File: config.mk
export PLATFORM = asap7
export DESIGN_NAME = dcp_tx_arbiter_flat
export DESIGN_NICKNAME = d
export VERILOG_FILES = /design/src/rtl/dcp_pkg.sv /design/src/rtl/dcp_tx_arbiter_if.sv /design/src/rtl/dcp_tx_arbiter_rr_pick.sv /design/src/rtl/dcp_tx_arbiter.sv /design/src/flat_wrapper.sv
export SDC_FILE = /design/constraint.sdc
export NUM_CORES = 1
export LEC_CHECK = 0
export BUFFER_PORTS_ARGS = -buffer_cell BUFx4_ASAP7_75t_R
export CORE_MARGIN = 1
export CORE_UTILIZATION = 45
export CORNER = WC
export CTS_CLUSTER_DIAMETER = 25
export DETAILED_ROUTE_END_ITERATION = 8
export PLACE_DENSITY = 0.79
export SYNTH_ARGS = -nofsm -noshare
export SYNTH_HDL_FRONTEND = slang
export SYNTH_SLANG_ARGS = --single-unit
File: constraint.sdc
# times in ps, capacitances in fF
create_clock -name clk -period 1290 [get_ports clk]
set_input_delay 129 -clock clk [delete_from_list [all_inputs] [get_ports clk]]
set_output_delay 129 -clock clk [all_outputs]
set_load 2 [all_outputs]
File: src/rtl/dcp_pkg.sv
// Shared definitions for the debug-command transmit path: FSM states,
// transmitter format codes and default word widths.
package dcp_pkg;

    localparam int DCP_DW = 32;
    localparam int DCP_TW = 2;

    typedef enum logic [1:0] {
        ST_IDLE = 2'd0,
        ST_SEND = 2'd1,
        ST_DONE = 2'd2,
        ST_HOLD = 2'd3
    } dcp_state_e;

    localparam logic [1:0] TX_BYTE = 2'd0;
    localparam logic [1:0] TX_WORD = 2'd1;
    localparam logic [1:0] TX_STR  = 2'd2;
    localparam logic [1:0] TX_NL   = 2'd3;

    // Index width for a vector of n requesters, never narrower than one bit.
    function automatic int dcpIdxW(input int n);
        return (n > 1) ? $clog2(n) : 1;
    endfunction

endpackage

File: src/rtl/dcp_tx_arbiter_if.sv
// Requester-side and transmitter-side signals of the transmit arbiter,
// with the arbiter view (master) and the surrounding-logic view (slave).
interface dcp_tx_arbiter_if
    import dcp_pkg::*;
#(
    parameter int NREQ = 4,
    parameter int DW   = DCP_DW,
    parameter int TW   = DCP_TW
);

    logic [NREQ-1:0]            req_in;
    logic [NREQ-1:0]            lock_in;
    logic [NREQ*TW-1:0]         type_in;
    logic [NREQ*DW-1:0]         dout_in;
    logic [NREQ-1:0]            ack_out;
    logic                       req_tx;
    logic [TW-1:0]              type_tx;
    logic [DW-1:0]              dout_tx;
    logic                       ack_tx;
    logic                       busy;
    logic [dcpIdxW(NREQ)-1:0]   gnt_id;
    logic                       err;

    modport master (
        input  req_in, lock_in, type_in, dout_in, ack_tx,
        output ack_out, req_tx, type_tx, dout_tx, busy, gnt_id, err
    );

    modport slave (
        output req_in, lock_in, type_in, dout_in, ack_tx,
        input  ack_out, req_tx, type_tx, dout_tx, busy, gnt_id, err
    );

endinterface

File: src/rtl/dcp_tx_arbiter_rr_pick.sv
// rr_pick: combinational round-robin picker. Searches upward from ptr+1 with
// wrap and returns the first set request as one-hot and as an index.
module rr_pick
    import dcp_pkg::*;
#(
    parameter  int N  = 4,
    localparam int IW = dcpIdxW(N)
) (
    input  logic [N-1:0]  req_i,
    input  logic [IW-1:0] ptr_i,
    output logic [N-1:0]  gnt_o,
    output logic [IW-1:0] idx_o,
    output logic          valid_o
);

    always_comb begin
        int            cand;
        logic [IW-1:0] candIdx;
        gnt_o   = '0;
        idx_o   = '0;
        valid_o = 1'b0;
        cand    = 0;
        candIdx = '0;
        for (int k = 1; k <= N; k++) begin
            cand    = (int'(ptr_i) + k) % N;
            candIdx = IW'(cand);
            if (!valid_o && req_i[candIdx]) begin
                valid_o        = 1'b1;
                idx_o          = candIdx;
                gnt_o[candIdx] = 1'b1;
            end
        end
    end

endmodule

File: src/rtl/dcp_tx_arbiter.sv
// dcp_tx_arbiter: round-robin owner of the serial transmitter with per-requester
// burst lock. Define DCP_TXARB_TIMEOUT_EN to abort a SEND that never sees ack_tx.
module dcp_tx_arbiter
    import dcp_pkg::*;
#(
    parameter int NREQ    = 4,
    parameter int DW      = DCP_DW,
    parameter int TW      = DCP_TW,
    parameter int TIMEOUT = 1023
) (
    input logic               clk,
    input logic               rstn,
    dcp_tx_arbiter_if.master  bus
);

    localparam int IW = dcpIdxW(NREQ);

    dcp_state_e      state_q, state_d;
    logic [IW-1:0]   ptr_q, ptr_d;
    logic [IW-1:0]   gntId_q, gntId_d;
    logic [TW-1:0]   typeTx_q, typeTx_d;
    logic [DW-1:0]   doutTx_q, doutTx_d;
    logic [NREQ-1:0] ackOut_q, ackOut_d;

    logic [NREQ-1:0] reqMasked, pickGnt, gntOneHot, selVec;
    logic [IW-1:0]   pickIdx;
    logic            pickValid;
    logic [TW-1:0]   capType;
    logic [DW-1:0]   capData;
    logic            timeoutHit;

    // The requester just acknowledged may still hold req for one cycle after
    // a timeout abort; hide it so it is not instantly re-granted.
    assign reqMasked = bus.req_in & ~ackOut_q;
    assign gntOneHot = NREQ'(1) << gntId_q;

    rr_pick #(.N(NREQ)) u_pick (
        .req_i   (reqMasked),
        .ptr_i   (ptr_q),
        .gnt_o   (pickGnt),
        .idx_o   (pickIdx),
        .valid_o (pickValid)
    );

    always_comb begin
        selVec  = (state_q == ST_IDLE) ? pickGnt : gntOneHot;
        capType = '0;
        capData = '0;
        for (int i = 0; i < NREQ; i++) begin
            if (selVec[i]) begin
                capType = capType | bus.type_in[i*TW +: TW];
                capData = capData | bus.dout_in[i*DW +: DW];
            end
        end
    end

`ifdef DCP_TXARB_TIMEOUT_EN
    localparam int CW = $clog2(TIMEOUT + 1);
    logic [CW-1:0] cnt_q;
    logic          err_q;

    assign timeoutHit = (state_q == ST_SEND) && !bus.ack_tx && (cnt_q == CW'(TIMEOUT - 1));

    always_ff @(posedge clk or negedge rstn) begin
        if (!rstn) begin
            cnt_q <= '0;
            err_q <= 1'b0;
        end else begin
            cnt_q <= (state_q == ST_SEND) ? cnt_q + 1'b1 : '0;
            err_q <= timeoutHit;
        end
    end
`else
    assign timeoutHit = 1'b0;
`endif

    always_ff @(posedge clk or negedge rstn) begin
        if (!rstn) begin
            state_q  <= ST_IDLE;
            ptr_q    <= IW'(NREQ - 1);
            gntId_q  <= '0;
            typeTx_q <= '0;
            doutTx_q <= '0;
            ackOut_q <= '0;
        end else begin
            state_q  <= state_d;
            ptr_q    <= ptr_d;
            gntId_q  <= gntId_d;
            typeTx_q <= typeTx_d;
            doutTx_q <= doutTx_d;
            ackOut_q <= ackOut_d;
        end
    end

    always_comb begin
        state_d  = state_q;
        ptr_d    = ptr_q;
        gntId_d  = gntId_q;
        typeTx_d = typeTx_q;
        doutTx_d = doutTx_q;
        ackOut_d = '0;
        case (state_q)
            ST_IDLE: begin
                if (pickValid) begin
                    gntId_d  = pickIdx;
                    typeTx_d = capType;
                    doutTx_d = capData;
                    state_d  = ST_SEND;
                end
            end
            ST_SEND: begin
                // ack_tx wins over a timeout landing on the same cycle.
                if (bus.ack_tx) begin
                    ackOut_d = gntOneHot;
                    ptr_d    = gntId_q;
                    state_d  = ST_DONE;
                end else if (timeoutHit) begin
                    ackOut_d = gntOneHot;
                    ptr_d    = gntId_q;
                    state_d  = ST_IDLE;
                end
            end
            ST_DONE: begin
                state_d = bus.lock_in[gntId_q] ? ST_HOLD : ST_IDLE;
            end
            ST_HOLD: begin
                if (bus.req_in[gntId_q]) begin
                    typeTx_d = capType;
                    doutTx_d = capData;
                    state_d  = ST_SEND;
                end else if (!bus.lock_in[gntId_q]) begin
                    state_d = ST_IDLE;
                end
            end
            default: state_d = ST_IDLE;
        endcase
    end

    always_comb begin
        bus.req_tx  = (state_q == ST_SEND);
        bus.busy    = (state_q != ST_IDLE);
        bus.ack_out = ackOut_q;
        bus.type_tx = typeTx_q;
        bus.dout_tx = doutTx_q;
        bus.gnt_id  = gntId_q;
`ifdef DCP_TXARB_TIMEOUT_EN
        bus.err     = err_q;
`else
        bus.err     = 1'b0;
`endif
    end

endmodule

File: src/flat_wrapper.sv
// flat-port wrapper written by rule: the top's interface ports become plain ports
module dcp_tx_arbiter_flat import dcp_pkg::*;
#(
    parameter int NREQ    = 4,
    parameter int DW      = DCP_DW,
    parameter int TW      = DCP_TW,
    parameter int TIMEOUT = 1023
)
  (clk, rstn, bus_req_in, bus_lock_in, bus_type_in, bus_dout_in, bus_ack_tx, bus_ack_out, bus_req_tx, bus_type_tx, bus_dout_tx, bus_busy, bus_gnt_id, bus_err);
  dcp_tx_arbiter_if #(.NREQ(NREQ), .DW(DW), .TW(TW)) bus_i ();
  input logic clk;
  input logic rstn;
  input wire logic [$bits(bus_i.req_in)-1:0] bus_req_in;
  input wire logic [$bits(bus_i.lock_in)-1:0] bus_lock_in;
  input wire logic [$bits(bus_i.type_in)-1:0] bus_type_in;
  input wire logic [$bits(bus_i.dout_in)-1:0] bus_dout_in;
  input wire logic [$bits(bus_i.ack_tx)-1:0] bus_ack_tx;
  output wire logic [$bits(bus_i.ack_out)-1:0] bus_ack_out;
  output wire logic [$bits(bus_i.req_tx)-1:0] bus_req_tx;
  output wire logic [$bits(bus_i.type_tx)-1:0] bus_type_tx;
  output wire logic [$bits(bus_i.dout_tx)-1:0] bus_dout_tx;
  output wire logic [$bits(bus_i.busy)-1:0] bus_busy;
  output wire logic [$bits(bus_i.gnt_id)-1:0] bus_gnt_id;
  output wire logic [$bits(bus_i.err)-1:0] bus_err;
  assign bus_i.req_in = bus_req_in;
  assign bus_i.lock_in = bus_lock_in;
  assign bus_i.type_in = bus_type_in;
  assign bus_i.dout_in = bus_dout_in;
  assign bus_i.ack_tx = bus_ack_tx;
  assign bus_ack_out = bus_i.ack_out;
  assign bus_req_tx = bus_i.req_tx;
  assign bus_type_tx = bus_i.type_tx;
  assign bus_dout_tx = bus_i.dout_tx;
  assign bus_busy = bus_i.busy;
  assign bus_gnt_id = bus_i.gnt_id;
  assign bus_err = bus_i.err;
  dcp_tx_arbiter #(.NREQ(NREQ), .DW(DW), .TW(TW), .TIMEOUT(TIMEOUT)) u_core (.clk(clk), .rstn(rstn), .bus(bus_i));
endmodule
==> impl.org, run 1 <==
** Timing
- After layout, the worst path uses 56.07% of the clock period.
- The number of max-slew violations in the final report came to 0.
- Hold violation count in the final report :: 0
- Least-Margin Pin Slew :: ~240 ps
- Setup violations, final :: 0
- In the final timing run, aggregate negative setup slack is 0 ps.
- For the final database, setup skew stands at about 5 ps.
- Static timing analysis puts the maximum clock frequency at around 1400 MHz.
- In this run the tightest slew margin relative to its limit is between 20% and 30%.
- Setup repair after global routing missed its margin :: no
- Final Hold Slack :: 70.45 ps
- Time the final worst path needs with I/O delays and setup :: a little over 700 ps

** CTS
- The root buffer cell chosen for the clock tree is BUFx4.
- Clock latency on the worst-skew pair, taken at its later pin, is between 80 and 90 ps.
- Clock transition at path regs :: about 38 ps
- The H-tree generated during clock tree synthesis spans 2 levels.
- The clock passes through at most 2 buffers.
- Once the clock tree was built, the setup fixing pass inserted 0 buffers.
- The clock drives 44 sinks.
- Resize count post-CTS :: 0
- Clock tree from TritonCTS :: done
- Number of CTS-inserted buffers :: 5
- Count of hold-fix buffers inserted at cts :: 0

** GRT
- After global routing the overflow that remains totals 0.
- Vias in the first global route :: approximately 5100
- All-Layer GR Usage :: 11.22%
- Global-route wire length before repair :: around 2.5 mm
- Pin count of the biggest net entering global routing :: 45

** Layout
- Layout Nets :: roughly 760
- The sequential cells in the finished layout cover a total of about 17 um2.
- Area growth from synthesis to final layout :: 36.69%
- In the final layout, the share of cells above drive strength 1 is between 50% and 60%.
- Layout Utilization :: between 60% and 70%
- Layout Cell Area excl Fill :: ~77 um2
- Count of filler cells inserted in the layout :: around 640
- Area occupied by multi-input gates :: around 34 um2
- Antenna cell count :: 0

** Setup path
- STA classifies the critical path endpoint as a flip-flop.
- For the worst setup path, the data required time is 1351 ps.
- Setup Crit Path Kind :: flip-flop to flip-flop
- STA puts the critical path data arrival time at roughly 800 ps.
- The worst register-to-register path has a depth of 6.
- Slack of the worst reg-to-reg path :: between 500 and 600 ps
- CP Launch Type :: flip-flop
- The startpoint identified for the worst register-to-register timing path is u_core.bus.gnt_id[0].
- The endpoint identified for the worst register-to-register timing path is u_core.bus.dout_tx[8].
- Max Fanout on Critical Path :: 35

** Detailed routing
- For this run, the detailed router's first-pass iteration total came to 4.
- After detailed routing, the total wire length is 1.624 mm.
- Using the TritonRoute via totals, the vias-per-cell ratio works out to roughly 7.4.
- Initial DRC count :: between 100 and 150
- The routed layout has 5152 vias.
- ANT nets after route :: 0
- In the routed design, unresolved DRC markers number 0.
- Routed wire length per instance :: ~2.3 um

** Logic synthesis
- Distinct cell type count after synthesis :: 32
- Summed over its instances, the top area cell type makes up 29.51% of the synthesized netlist area.
- Counting flops and latches in the post-synthesis netlist gives 44.
- For this run, the number of Yosys warnings is 1.
- Fraction of synthesis flops using an asynchronous set or reset pin :: 100.0%
- Post-Synthesis Cell Area :: 56.51 um2
- Top cells by instance count after synthesis :: 47 x INVx1, 46 x NAND2x1, 45 x AND3x1
- Sorting the synthesized cells by area gives the leading types as DFFASRHQNx1 30%, OA31x2 14%, AO221x1 8.5%.
- Most frequent cell after synthesis :: INVx1
- Sequential fraction of the synthesis area :: 29.51%
- DFFASRHQNx1 takes more of the synthesized area than any other cell.
- For this run, the leading register cell type out of synthesis is DFFASRHQNx1.
- Average footprint of a synthesized cell :: 0.1342 um2
- Number of cells produced by synthesis :: 421

** Flow run
- Max cap viols :: 0

** Placed design
- Area post-placement :: 76.31 um2
- Detail Placement HPWL :: 1.188 mm
- Port bufs :: 188
- At the end of routability-driven placement, the weighted congestion stood at between 0.5 and 0.6.

** Floorplan
- Site Rows :: 41
- X dimension of the die :: between 10 and 15 um
- Die span in y :: about 13 um
- For this configuration, the core starts out at a cell density of between 40% and 50%.
- Pin placement for this block handled 190 I/O pins.
- Core region area :: ~120 um2
- Overall die area :: around 170 um2

** Worst hold path
- Path class of the lowest-slack min-delay path :: primary input to asynchronous set/reset pin

** Status
- Result of the run :: completed

** Power
- Summed over all cells, the static leakage comes to between 800 and 900 nW.
- Dividing total power by cell area gives a power density of approximately 4000 mW/mm2.
- Largest vdd supply drop :: 2215 uV
- Power comes to between 0.3 and 0.4 mW.
-- metal layers --
layer	GRT usage [%]	wire [um]	vias to the layer above
M1	-	-	1870
M2	23.79	524	2631
M3	22.13	751	539
M4	4.768	243	112
M5	4.522	103	0
M6	0	0	0
M7	0	0	-
-- worst max-delay path, cell delays in order (launching register included) --
cell,delay [ps]
DFFASRHQNx1,170
NAND2x1,45
OA211x2,52
OA31x2,127
BUFx2,158
AO221x2,81
OA31x2,39
-- state kept, by name, summed over array words and instances (netlist names) --
register	count
u_core.bus.dout_tx	32
u_core.bus.ack_out	4
u_core.bus.gnt_id	2
u_core.bus.type_tx	2
u_core.ptr_q	2
u_core.state_q	2
-- kinds of logic (layout without fill, tap and decap cells) --
family / after synthesis / in the layout / synth area share (%)
buf+inv: 95 / 249 / 10.94
compound gates: 139 / 139 / 37.15
other cells: 2 / 45 / 0.1548
simple gates: 141 / 141 / 22.24
flops: 44 / 44 / 29.51
-- worst max path at each step --
stage | from | end | cells past startpoint
after floorplan | bus_req_in[2] | u_core.bus.dout_tx[0] | 7
after global placement | bus_req_in[3] | u_core.bus.dout_tx[8] | 7
after detailed placement | bus_req_in[3] | u_core.bus.dout_tx[8] | 7
after CTS | u_core.bus.gnt_id[0] | u_core.bus.dout_tx[25] | 6
after global routing | u_core.bus.gnt_id[0] | u_core.bus.dout_tx[4] | 6
final | u_core.bus.gnt_id[0] | u_core.bus.dout_tx[8] | 6
-- metrics by stage --
step / setup slack (ps) / instances
detailed placement: 563.0 / 692
global placement: 568.6 / 692
CTS: 580.0 / 700
finish: 566.7 / 700
global route: 544.9 / 700
floorplan: 803.9 / 464
-- cell type report --
type | instances | share of cell area (%)
Sequential cell | 44 | 21.59
Inverter | 50 | 2.926
Tap cell | 82 | 3.096
Clock inverter | 1 | 0.09438
Clock buffer | 7 | 1.114
Multi-Input combinational cell | 280 | 43.51
Tie cell | 45 | 2.548
Timing Repair Buffer | 191 | 25.12
-- cells in the final DEF (no fill, tap or decap), types with 2 or more instances in the layout --
cell type / n
AND5x1: 2
OA31x2: 36
NAND2x1: 46
DFFASRHQNx1: 44
NOR2x1: 2
AND2x2: 40
BUFx8: 2
TIEHIx1: 44
OA21x2: 6
OA211x2: 40
AO21x1: 7
INVx1: 47
AND2x4: 2
AOI22x1: 4
AOI21x1: 2
BUFx4: 193
AND3x1: 45
BUFx2: 3
AO32x1: 2
AO221x1: 32
AO21x2: 2
INVx2: 2
AO221x2: 5
-- report_power, final --
| group | internal, mW | switching (mW) | leakage (nW) |
|---|---|---|---|
| clock network | 0.00982 | 0.0107 | 15.9 |
| logic | 0.117 | 0.102 | 679 |
| registers | 0.0558 | 0.0163 | 114 |
(Power assumes the default switching activity.)
==> run 2: changes to the inputs <==
ABC_AREA = 1   (was unset)
PLACE_DENSITY = 0.8   (was 0.79)
clock period = 580 ps   (was 1290 ps; I/O delays follow)
==> run 2 against run 1 <==
Effect of this change:
- the flow now finishes with violations (setup timing)
- global-route usage decreased by 1.1 points
- sequential power increased by 110%
- sequential share of layout area decreased by 2.1 points
- setup slack got worse by 570 ps
- utilization about the same
- first-iteration DRC count decreased by 38%
- die area increased by 10%
- power increased to 2.8 times the previous value
- hold slack got worse by 53 ps
- synthesized area increased by 12%
- register-to-register slack got worse by 570 ps
- critical path type unchanged
- critical endpoint is now u_core.bus.dout_tx[7]
==> impl.org, run 2 <==
** Setup path
- The critical path goes through BUFx6f, INVx8, AOI21x1, OAI21x1, NAND2x2, NAND2x2, NOR2x2, INVx2, OA21x2, NOR2x2, BUFx4f, AND2x2, AOI21x1.
- Cell family contributing the most delay on the critical path :: simple AND/OR/NAND/NOR gates
- On the critical path, the stage with the largest delay is an instance of DFFASRHQNx1.
- The endpoint identified for the worst register-to-register timing path is u_core.bus.dout_tx[7].
- In this run the worst path has a maximum fanout of 18.
- The critical path contains buffers and inverters numbering 4 combined.
- The number of cells on the worst reg-to-reg path is 13.
- Arrival @ worst endpoint :: 634 ps
- The critical path in this run is classified as flip-flop to flip-flop.
- CP Data Required Time :: 630 ps
- STA classifies the critical path startpoint as a flip-flop.
- Largest stage delay on the critical path :: slightly below 100 ps
- Setup slack on the worst reg-to-reg path comes out at -3 ps.
- Kind of end point of the critical path :: flip-flop
- Reg2Reg Launch Point :: u_core.ptr_q[0]

** Worst hold path
- Path class of the lowest-slack min-delay path :: primary input to flip-flop
- Startpoint of the most critical hold path :: bus_ack_tx
- Hold path cells :: 2
- End of the worst hold path :: u_core.bus.ack_out[1]

** Logic synthesis
- After synthesis, the most frequently instantiated cells are 107 x NAND2x1, 84 x INVx1, 82 x OAI21x1.
- Fraction of the mapped netlist area in simple logic gates :: 32.54%
- DFFASRHQNx1 takes more of the synthesized area than any other cell.
- Synthesis warning total :: 1
- Compound-gate portion of the synthesized area :: 27.24%
- Fraction of synthesis flops using an asynchronous set or reset pin :: between 90% and 100%
- Post-Synthesis Cell Area :: 63.26 um2
- Counting flops and latches in the post-synthesis netlist gives 44.
- Of the total synthesized cell area, the portion taken by full adders, half adders and majority gates is 0%.
- The synthesized netlist devotes less than 1% of its cell area to XOR and XNOR gates.
- Dominant combinational cell family by area after synthesis :: simple AND/OR/NAND/NOR gates
- The most common cell in the synthesized netlist is NAND2x1.
- After synthesis, the netlist uses 35 different library cells.
- Average footprint of a synthesized cell :: approximately 0.12 um2
- Ys flop type :: DFFASRHQNx1
- Summing the sequential cell areas from Yosys gives approximately a quarter of the chip area.
- The top cell type by area accounts for a little over a quarter of the synthesized area.
- Number of cells produced by synthesis :: 537
- Top area cells in the synthesized netlist :: DFFASRHQNx1 26%, OAI21x1 15%, NAND2x1 15%

** Timing
- Final clock skew :: 5.414 ps
- For the finished layout, the period the worst path requires is about 600 ps.
- At the pin with the least slew margin, the transition time is ~170 ps.
- Setup repair after global routing could not meet its margin everywhere.
- Hold timing on the final database bottoms out at a slack of roughly 18 ps.
- Summed over all failing endpoints, the final setup total negative slack is -28.17 ps.
- Top achievable clock speed :: between 1500 and 2000 MHz
- Relative slew slack :: a little under half
- Setup violations, final :: 17
- Hold violation count in the final report :: 0
- Number of max-slew violations in the final report :: 0
- Setup slack on the critical path of the routed design comes to -3.489 ps.
- Final period util :: 100.6%

** CTS
- Clock transition at path regs :: about 38 ps
- The root buffer cell chosen for the clock tree is BUFx4.
- Max Root-Sink Buffers :: 2
- The tree built by TritonCTS fans out to 44 sinks.
- Max H-tree Level :: 2
- Clock tree from TritonCTS :: done
- Worst-Skew Late Latency :: 82 ps
- Buffers inserted during clock tree synthesis total 5.

** GRT
- Global routing finished with a remaining overflow of 0.
- The first global-routing pass estimated 2.534 mm of wire.
- Vias in the first global route :: 5264
- Pin count of the biggest net entering global routing :: between 40 and 50
- All-Layer GR Usage :: around 10%

** Power
- Largest vdd supply drop :: between 3000 and 4000 uV
- Net switching component of the power :: ~0.44 mW
- Net switching share of the total power :: 50.45%
- The internal portion of the total power is about 0.43 mW.
- The share of total power dissipated in the clock network is under 10%.
- Total leakage power :: 904.6 nW
- Combinational cells account for slightly below 80% of the total power.
- Part of the power in registers :: between 10% and 20%
- Power Density :: roughly 10000 mW/mm2

** Status
- The final reports fail on setup timing.
- The run finished, with violations left.

** Floorplan
- Site Rows :: 43
- The initial utilization of the core area, before any placement, comes to approximately 46%.
- Overall die area :: roughly 190 um2
- I/O pin count :: 190
- Core region area :: 137.3 um2
- Measured along the x axis, the die boundary spans about 14 um.
- Die span in y :: between 10 and 15 um

** Layout
- Flip-flop count of the largest register after layout :: 32
- Non-filler cells in the finished layout :: approximately 860
- Area growth from synthesis to final layout :: 35.54%
- Layout Nets :: just over 900
- Commonest non-fill, non-tap cells in the layout :: 193 x BUFx4, 107 x NAND2x1, 84 x INVx1
- Count of filler cells inserted in the layout :: between 700 and 800
- The number of antenna diodes in the final layout is 0.
- Of the cells placed in the final design, the portion with a size suffix greater than 1 is roughly a third.
- Most common cell after layout, fill and taps aside :: BUFx4

** Placed design
- The congestion estimate from routability-driven global placement came to a little under 0.6.
- DP Cell Count :: about 840
- Summed over all nets, the half-perimeter wirelength after detailed placement is between 1 and 1.5 mm.
- Input and output buffers added on the ports amount to 188.

** Detailed routing
- After the first detailed-routing iteration, the DRC count stood at 85.
- Avg Vias per Cell :: between 6 and 7
- Total vias in the final route :: approximately 5300
- Length of the first detailed-routing pass in iterations :: 4
- DR DRC count :: 0
- After detailed routing, the average wire length per cell comes to between 1.5 and 2 um.
- Post-detailed-routing wire length :: ~1.6 mm
- ANT nets after route :: 0

** Flow run
- Across the run, the number of max-cap violations was 0.
-- run 2: power groups by stage --
stage | combinational [mW] | sequential (mW) | clock (mW)
after global routing | 0.706 | 0.152 | 0.0470
final | 0.670 | 0.149 | 0.0446
after global placement | 0.656 | 0.151 | 0
after CTS | 0.671 | 0.149 | 0.0454
after floorplan | 0.570 | 0.144 | 0
after detailed placement | 0.667 | 0.151 | 0
-- run 2: area by class of cell --
class	count	area, um2	area share, %
Clock inverter	1	0.07290	0.08502
Timing Repair Buffer	208	21.39	24.94
Tie cell	45	1.968	2.296
Tap cell	86	2.508	2.925
Clock buffer	7	0.8602	1.003
Sequential cell	44	16.68	19.45
Inverter	89	4.097	4.778
Multi-Input combinational cell	375	38.17	44.52
-- run 2: worst register-to-register path: stages, from the launching register on --
cell and delay [ps]:
DFFASRHQNx1 97, BUFx6f 46, INVx8 22, AOI21x1 26
OAI21x1 34, NAND2x2 27, NAND2x2 43, NOR2x2 43
INVx2 19, OA21x2 49, NOR2x2 35, BUFx4f 50
AND2x2 41, AOI21x1 19
-- run 2: per-layer routing --
metal  wire (um)  GRT usage (%)  vias up
M1             -              -     2086
M2           552          22.42     2761
M3           735          19.96      359
M4           200          3.549       96
M5            95          3.446        0
M6             0              0        0
M7             0              0        -
-- run 2: repair_timing --
action	CTS	global route
endpoints found under the setup margin	34	34
gates cloned	0	0
gates resized for setup	6	3
hold buffers	0	1
pin swaps	0	2
hold endpoints to repair	0	1
setup buffers	0	2
-- run 2: cell families after synthesis --
kind of cell,after synthesis
buffers and inverters,116
AOI/OAI and AO/OA,149
and+or+nand+nor,224
DFF,44
other,2
xor gates and xnor gates,2
-- run 2: worst max path at each step --
| stage | cells after the start | startpoint | end | slack (ps) |
|---|---|---|---|---|
| after floorplan | 13 | u_core.ptr_q[0] | u_core.bus.dout_tx[0] | 23 |
| after global placement | 12 | u_core.ptr_q[0] | u_core.bus.dout_tx[20] | -3 |
| after detailed placement | 12 | u_core.ptr_q[0] | u_core.bus.dout_tx[7] | -13 |
| after CTS | 12 | u_core.ptr_q[0] | u_core.bus.dout_tx[7] | -0.1 |
| after global routing | 13 | u_core.ptr_q[0] | u_core.bus.dout_tx[12] | -24 |
| final | 13 | u_core.ptr_q[0] | u_core.bus.dout_tx[7] | -3 |
-- run 2: per-stage QoR --
step | power, mW | utilization (%) | area, um2 | setup slack (ps)
after floorplan | 0.7140 | - | 65.14 | 23.02
after global placement | 0.8061 | 61.46 | 84.39 | -2.885
after detailed placement | 0.8176 | 61.46 | 84.39 | -12.81
after CTS | 0.8658 | 62.24 | 85.45 | -0.1060
after global routing | 0.9043 | 62.45 | 85.75 | -24.23
final | 0.8634 | 62.45 | 85.75 | -3.489
==> run 3: changes to the inputs <==
PLACE_DENSITY = 0.77   (was 0.8)
clock period = 630 ps   (was 580 ps; I/O delays follow)
==> run 3 against run 2 <==
Effect of this change:
- the run ends with hold timing unresolved
- via count is 0.58% lower
- cell count down 0.23%
- hold slack lost 19 ps
- non-clock buffer count down 2
- clock-buffer cell count did not move
- flip-flop and latch count stayed put
- utilization decreased by 0.45 points
- sequential share of layout area is 0.14 points higher
- largest power group unchanged
==> impl.org, run 3 (synthesis results as in run 2) <==
** Placed design
- After detailed placement, the total cell area comes to about 84 um2.
- The count of buffers added on input and output ports is between 150 and 200.
- DP Cell Count :: between 800 and 900
- Setup slack after placement :: -17.49 ps
- The HPWL after detailed placement is ~1.3 mm.
- Placer's final routability congestion estimate :: 0.5771

** Setup path
- Reg2Reg Launch Point :: u_core.ptr_q[0]
- Setup Crit Path Kind :: flip-flop to flip-flop
- The worst setup path is captured at a flip-flop.
- CP Launch Type :: flip-flop
- Reg2Reg Capture Point :: u_core.bus.dout_tx[1]
- Max Fanout on Critical Path :: 22
- Number of cell instances on the worst register-to-register path :: 13
- The worst register-to-register path has a setup slack of between 20 and 30 ps.
- CP Data Required Time :: slightly below 700 ps
- Launching element of the worst setup path :: u_core.ptr_q[0]
- Arrival @ worst endpoint :: 652 ps
- The most critical setup path has its endpoint at u_core.bus.dout_tx[1].

** Timing
- Setup violations, final :: 0
- Dividing the final minimum period by the clock period gives 95.54%.
- Final hold analysis gives a worst-case slack of -1.232 ps.
- Time the final worst path needs with I/O delays and setup :: around 600 ps
- In this run the tightest slew margin relative to its limit is roughly 45%.
- Setup repair after global routing left no endpoint under its margin.
- Setup slack closes at 28.09 ps.
- For the final routed database, the setup TNS stands at 0 ps.
- Derived from the worst setup path, the maximum achievable clock frequency is roughly 1700 MHz.
- Least-Margin Pin Slew :: 176.1 ps
- The number of max-slew violations in the final report came to 0.
- Final clock skew :: ~5.4 ps
- The final hold violation count was 1.

** Layout
- Share of cells above drive strength 1 :: between 30% and 40%
- Layout Utilization :: 62.00%
- Layout Nets :: 913
- Count of filler cells inserted in the layout :: approximately 800
- Leaving out fill and tap cells, the most frequent cells in the layout are 193 x BUFx4, 107 x NAND2x1, 84 x INVx1.
- Non-filler cells in the finished layout :: ~850
- The register with the most flip-flops in the layout has 32 of them.
- Compared with the post-synthesis result, the final layout area differs by 34.57%.
- The number of antenna diodes in the final layout is 0.
- Layout Cell Area excl Fill :: 85.13 um2
- The library cell used most frequently in the layout, excluding fill and tap cells, is BUFx4.

** Detailed routing
- Avg Vias per Cell :: roughly 6.2
- After detailed routing, the average wire length per cell comes to about 1.9 um.
- Length of the first detailed-routing pass in iterations :: 3
- Initial DRC count :: slightly above 70
- DR DRC count :: 0
- Routed length on M3 :: 762 um
- In the final routing, the length of wire on M2 measures approximately 540 um.
- The count of nets left with antenna violations once routing finished came out at 0.
- Total vias in the final route :: around 5300
- For this block, the routed nets add up to roughly 1.6 mm of wire.
- Length of routed M4 wiring :: approximately 160 um

** Status
- Violated checks :: hold timing
- Result of the run :: finished, violations left

** CTS
- Number of CTS-inserted buffers :: 5
- Max H-tree Level :: 2
- Counting along the longest clock path gives a buffer depth of 2.
- Cell at the root of the clock tree :: BUFx4
- Count of hold-fix buffers inserted at cts :: 0
- Clock transition at path regs :: 40 ps
- Clock tree from TritonCTS :: done
- The clock reaches the later pin of the worst-skew pair after between 80 and 90 ps.
- Clock tree synthesis found a total of 44 sinks.

** Flow run
- Max cap viols :: 0

** GRT
- The first global-routing pass estimated 2.561 mm of wire.
- The via count of the first global-routing pass is approximately 5400.
- Global routing consumed, over all layers together, 10.15% of the routing resources.
- Entering global routing, the biggest net connects 45 pins.
- Leftover overflow at the end of global routing :: 0

** Floorplan
- The die covers between 150 and 200 um2.
- Core region area :: between 100 and 150 um2
- X dimension of the die :: around 14 um
- 190 I/O pins were placed.
- In this run the vertical extent of the chip is about 14 um.
- Site Rows :: 43
- For this configuration, the core starts out at a cell density of 46.08%.

** Power
- Total leakage power :: about 890 nW
- In this run the power density over the cells is roughly 9200 mW/mm2.
- After layout, the design draws a total of slightly below 0.8 mW.
- Largest vdd supply drop :: ~3200 uV

** Worst hold path
- In this run the worst hold path is classified as primary input to asynchronous set/reset pin.
==> run 3: how the worst min path moves through the flow <==
stage                             endpoint  slack, ps  cells past startpoint
floorplan                  u_core.ptr_q[0]         20                      0
finish              u_core.bus.dout_tx[23]         -1                      1
CTS                 u_core.bus.dout_tx[23]          7                      1
global placement         u_core.state_q[1]        102                      1
detailed placement   u_core.bus.dout_tx[8]        103                      2
global route        u_core.bus.dout_tx[23]        0.7                      1
==> run 3: timing repair <==
item	CTS	global route
endpoints found under the setup margin	34	34
setup buffers	0	4
pin swaps	0	1
resized for setup	2	3
==> run 3: worst max-delay path, cell delays in order, from the launching register on <==
cell	delay [ps]
DFFASRHQNx1	93
BUFx5	58
INVx8	25
AOI21x1	27
OAI21x1	34
NAND2x2	28
NAND2x2	43
NOR2x2	40
INVx2	19
OA21x2	49
NOR2x2	39
BUFx6f	48
AND2x2	40
AOI21x1	18
==> run 3: layout make-up <==
cell class	count	area (um2)	area share (%)
tie cells	45	1.968	2.312
clock inverters	1	0.08748	0.1028
inverters	89	4.097	4.812
repair buffers	206	20.86	24.51
clock buffers	7	0.7582	0.8906
flip-flops and latches	44	16.68	19.59
multi-input cells	375	38.17	44.84
well taps	86	2.508	2.946
==> run 3: metal layers <==
metal | global-route usage [%] | part of all wire [%]
M2 | 20.51 | 34
M3 | 21.23 | 48
M4 | 3.262 | 9.9
M5 | 4.666 | 8.1
M6 | 0 | 0
M7 | 0 | 0
==> run 3: where the power goes <==
| group | switching [mW] | leakage [nW] | internal (mW) |
|---|---|---|---|
| Sequential | 0.0216 | 112 | 0.115 |
| Clock | 0.0212 | 13.9 | 0.0173 |
| Combinational | 0.355 | 764 | 0.249 |
| Total | 0.398 | 890 | 0.381 |
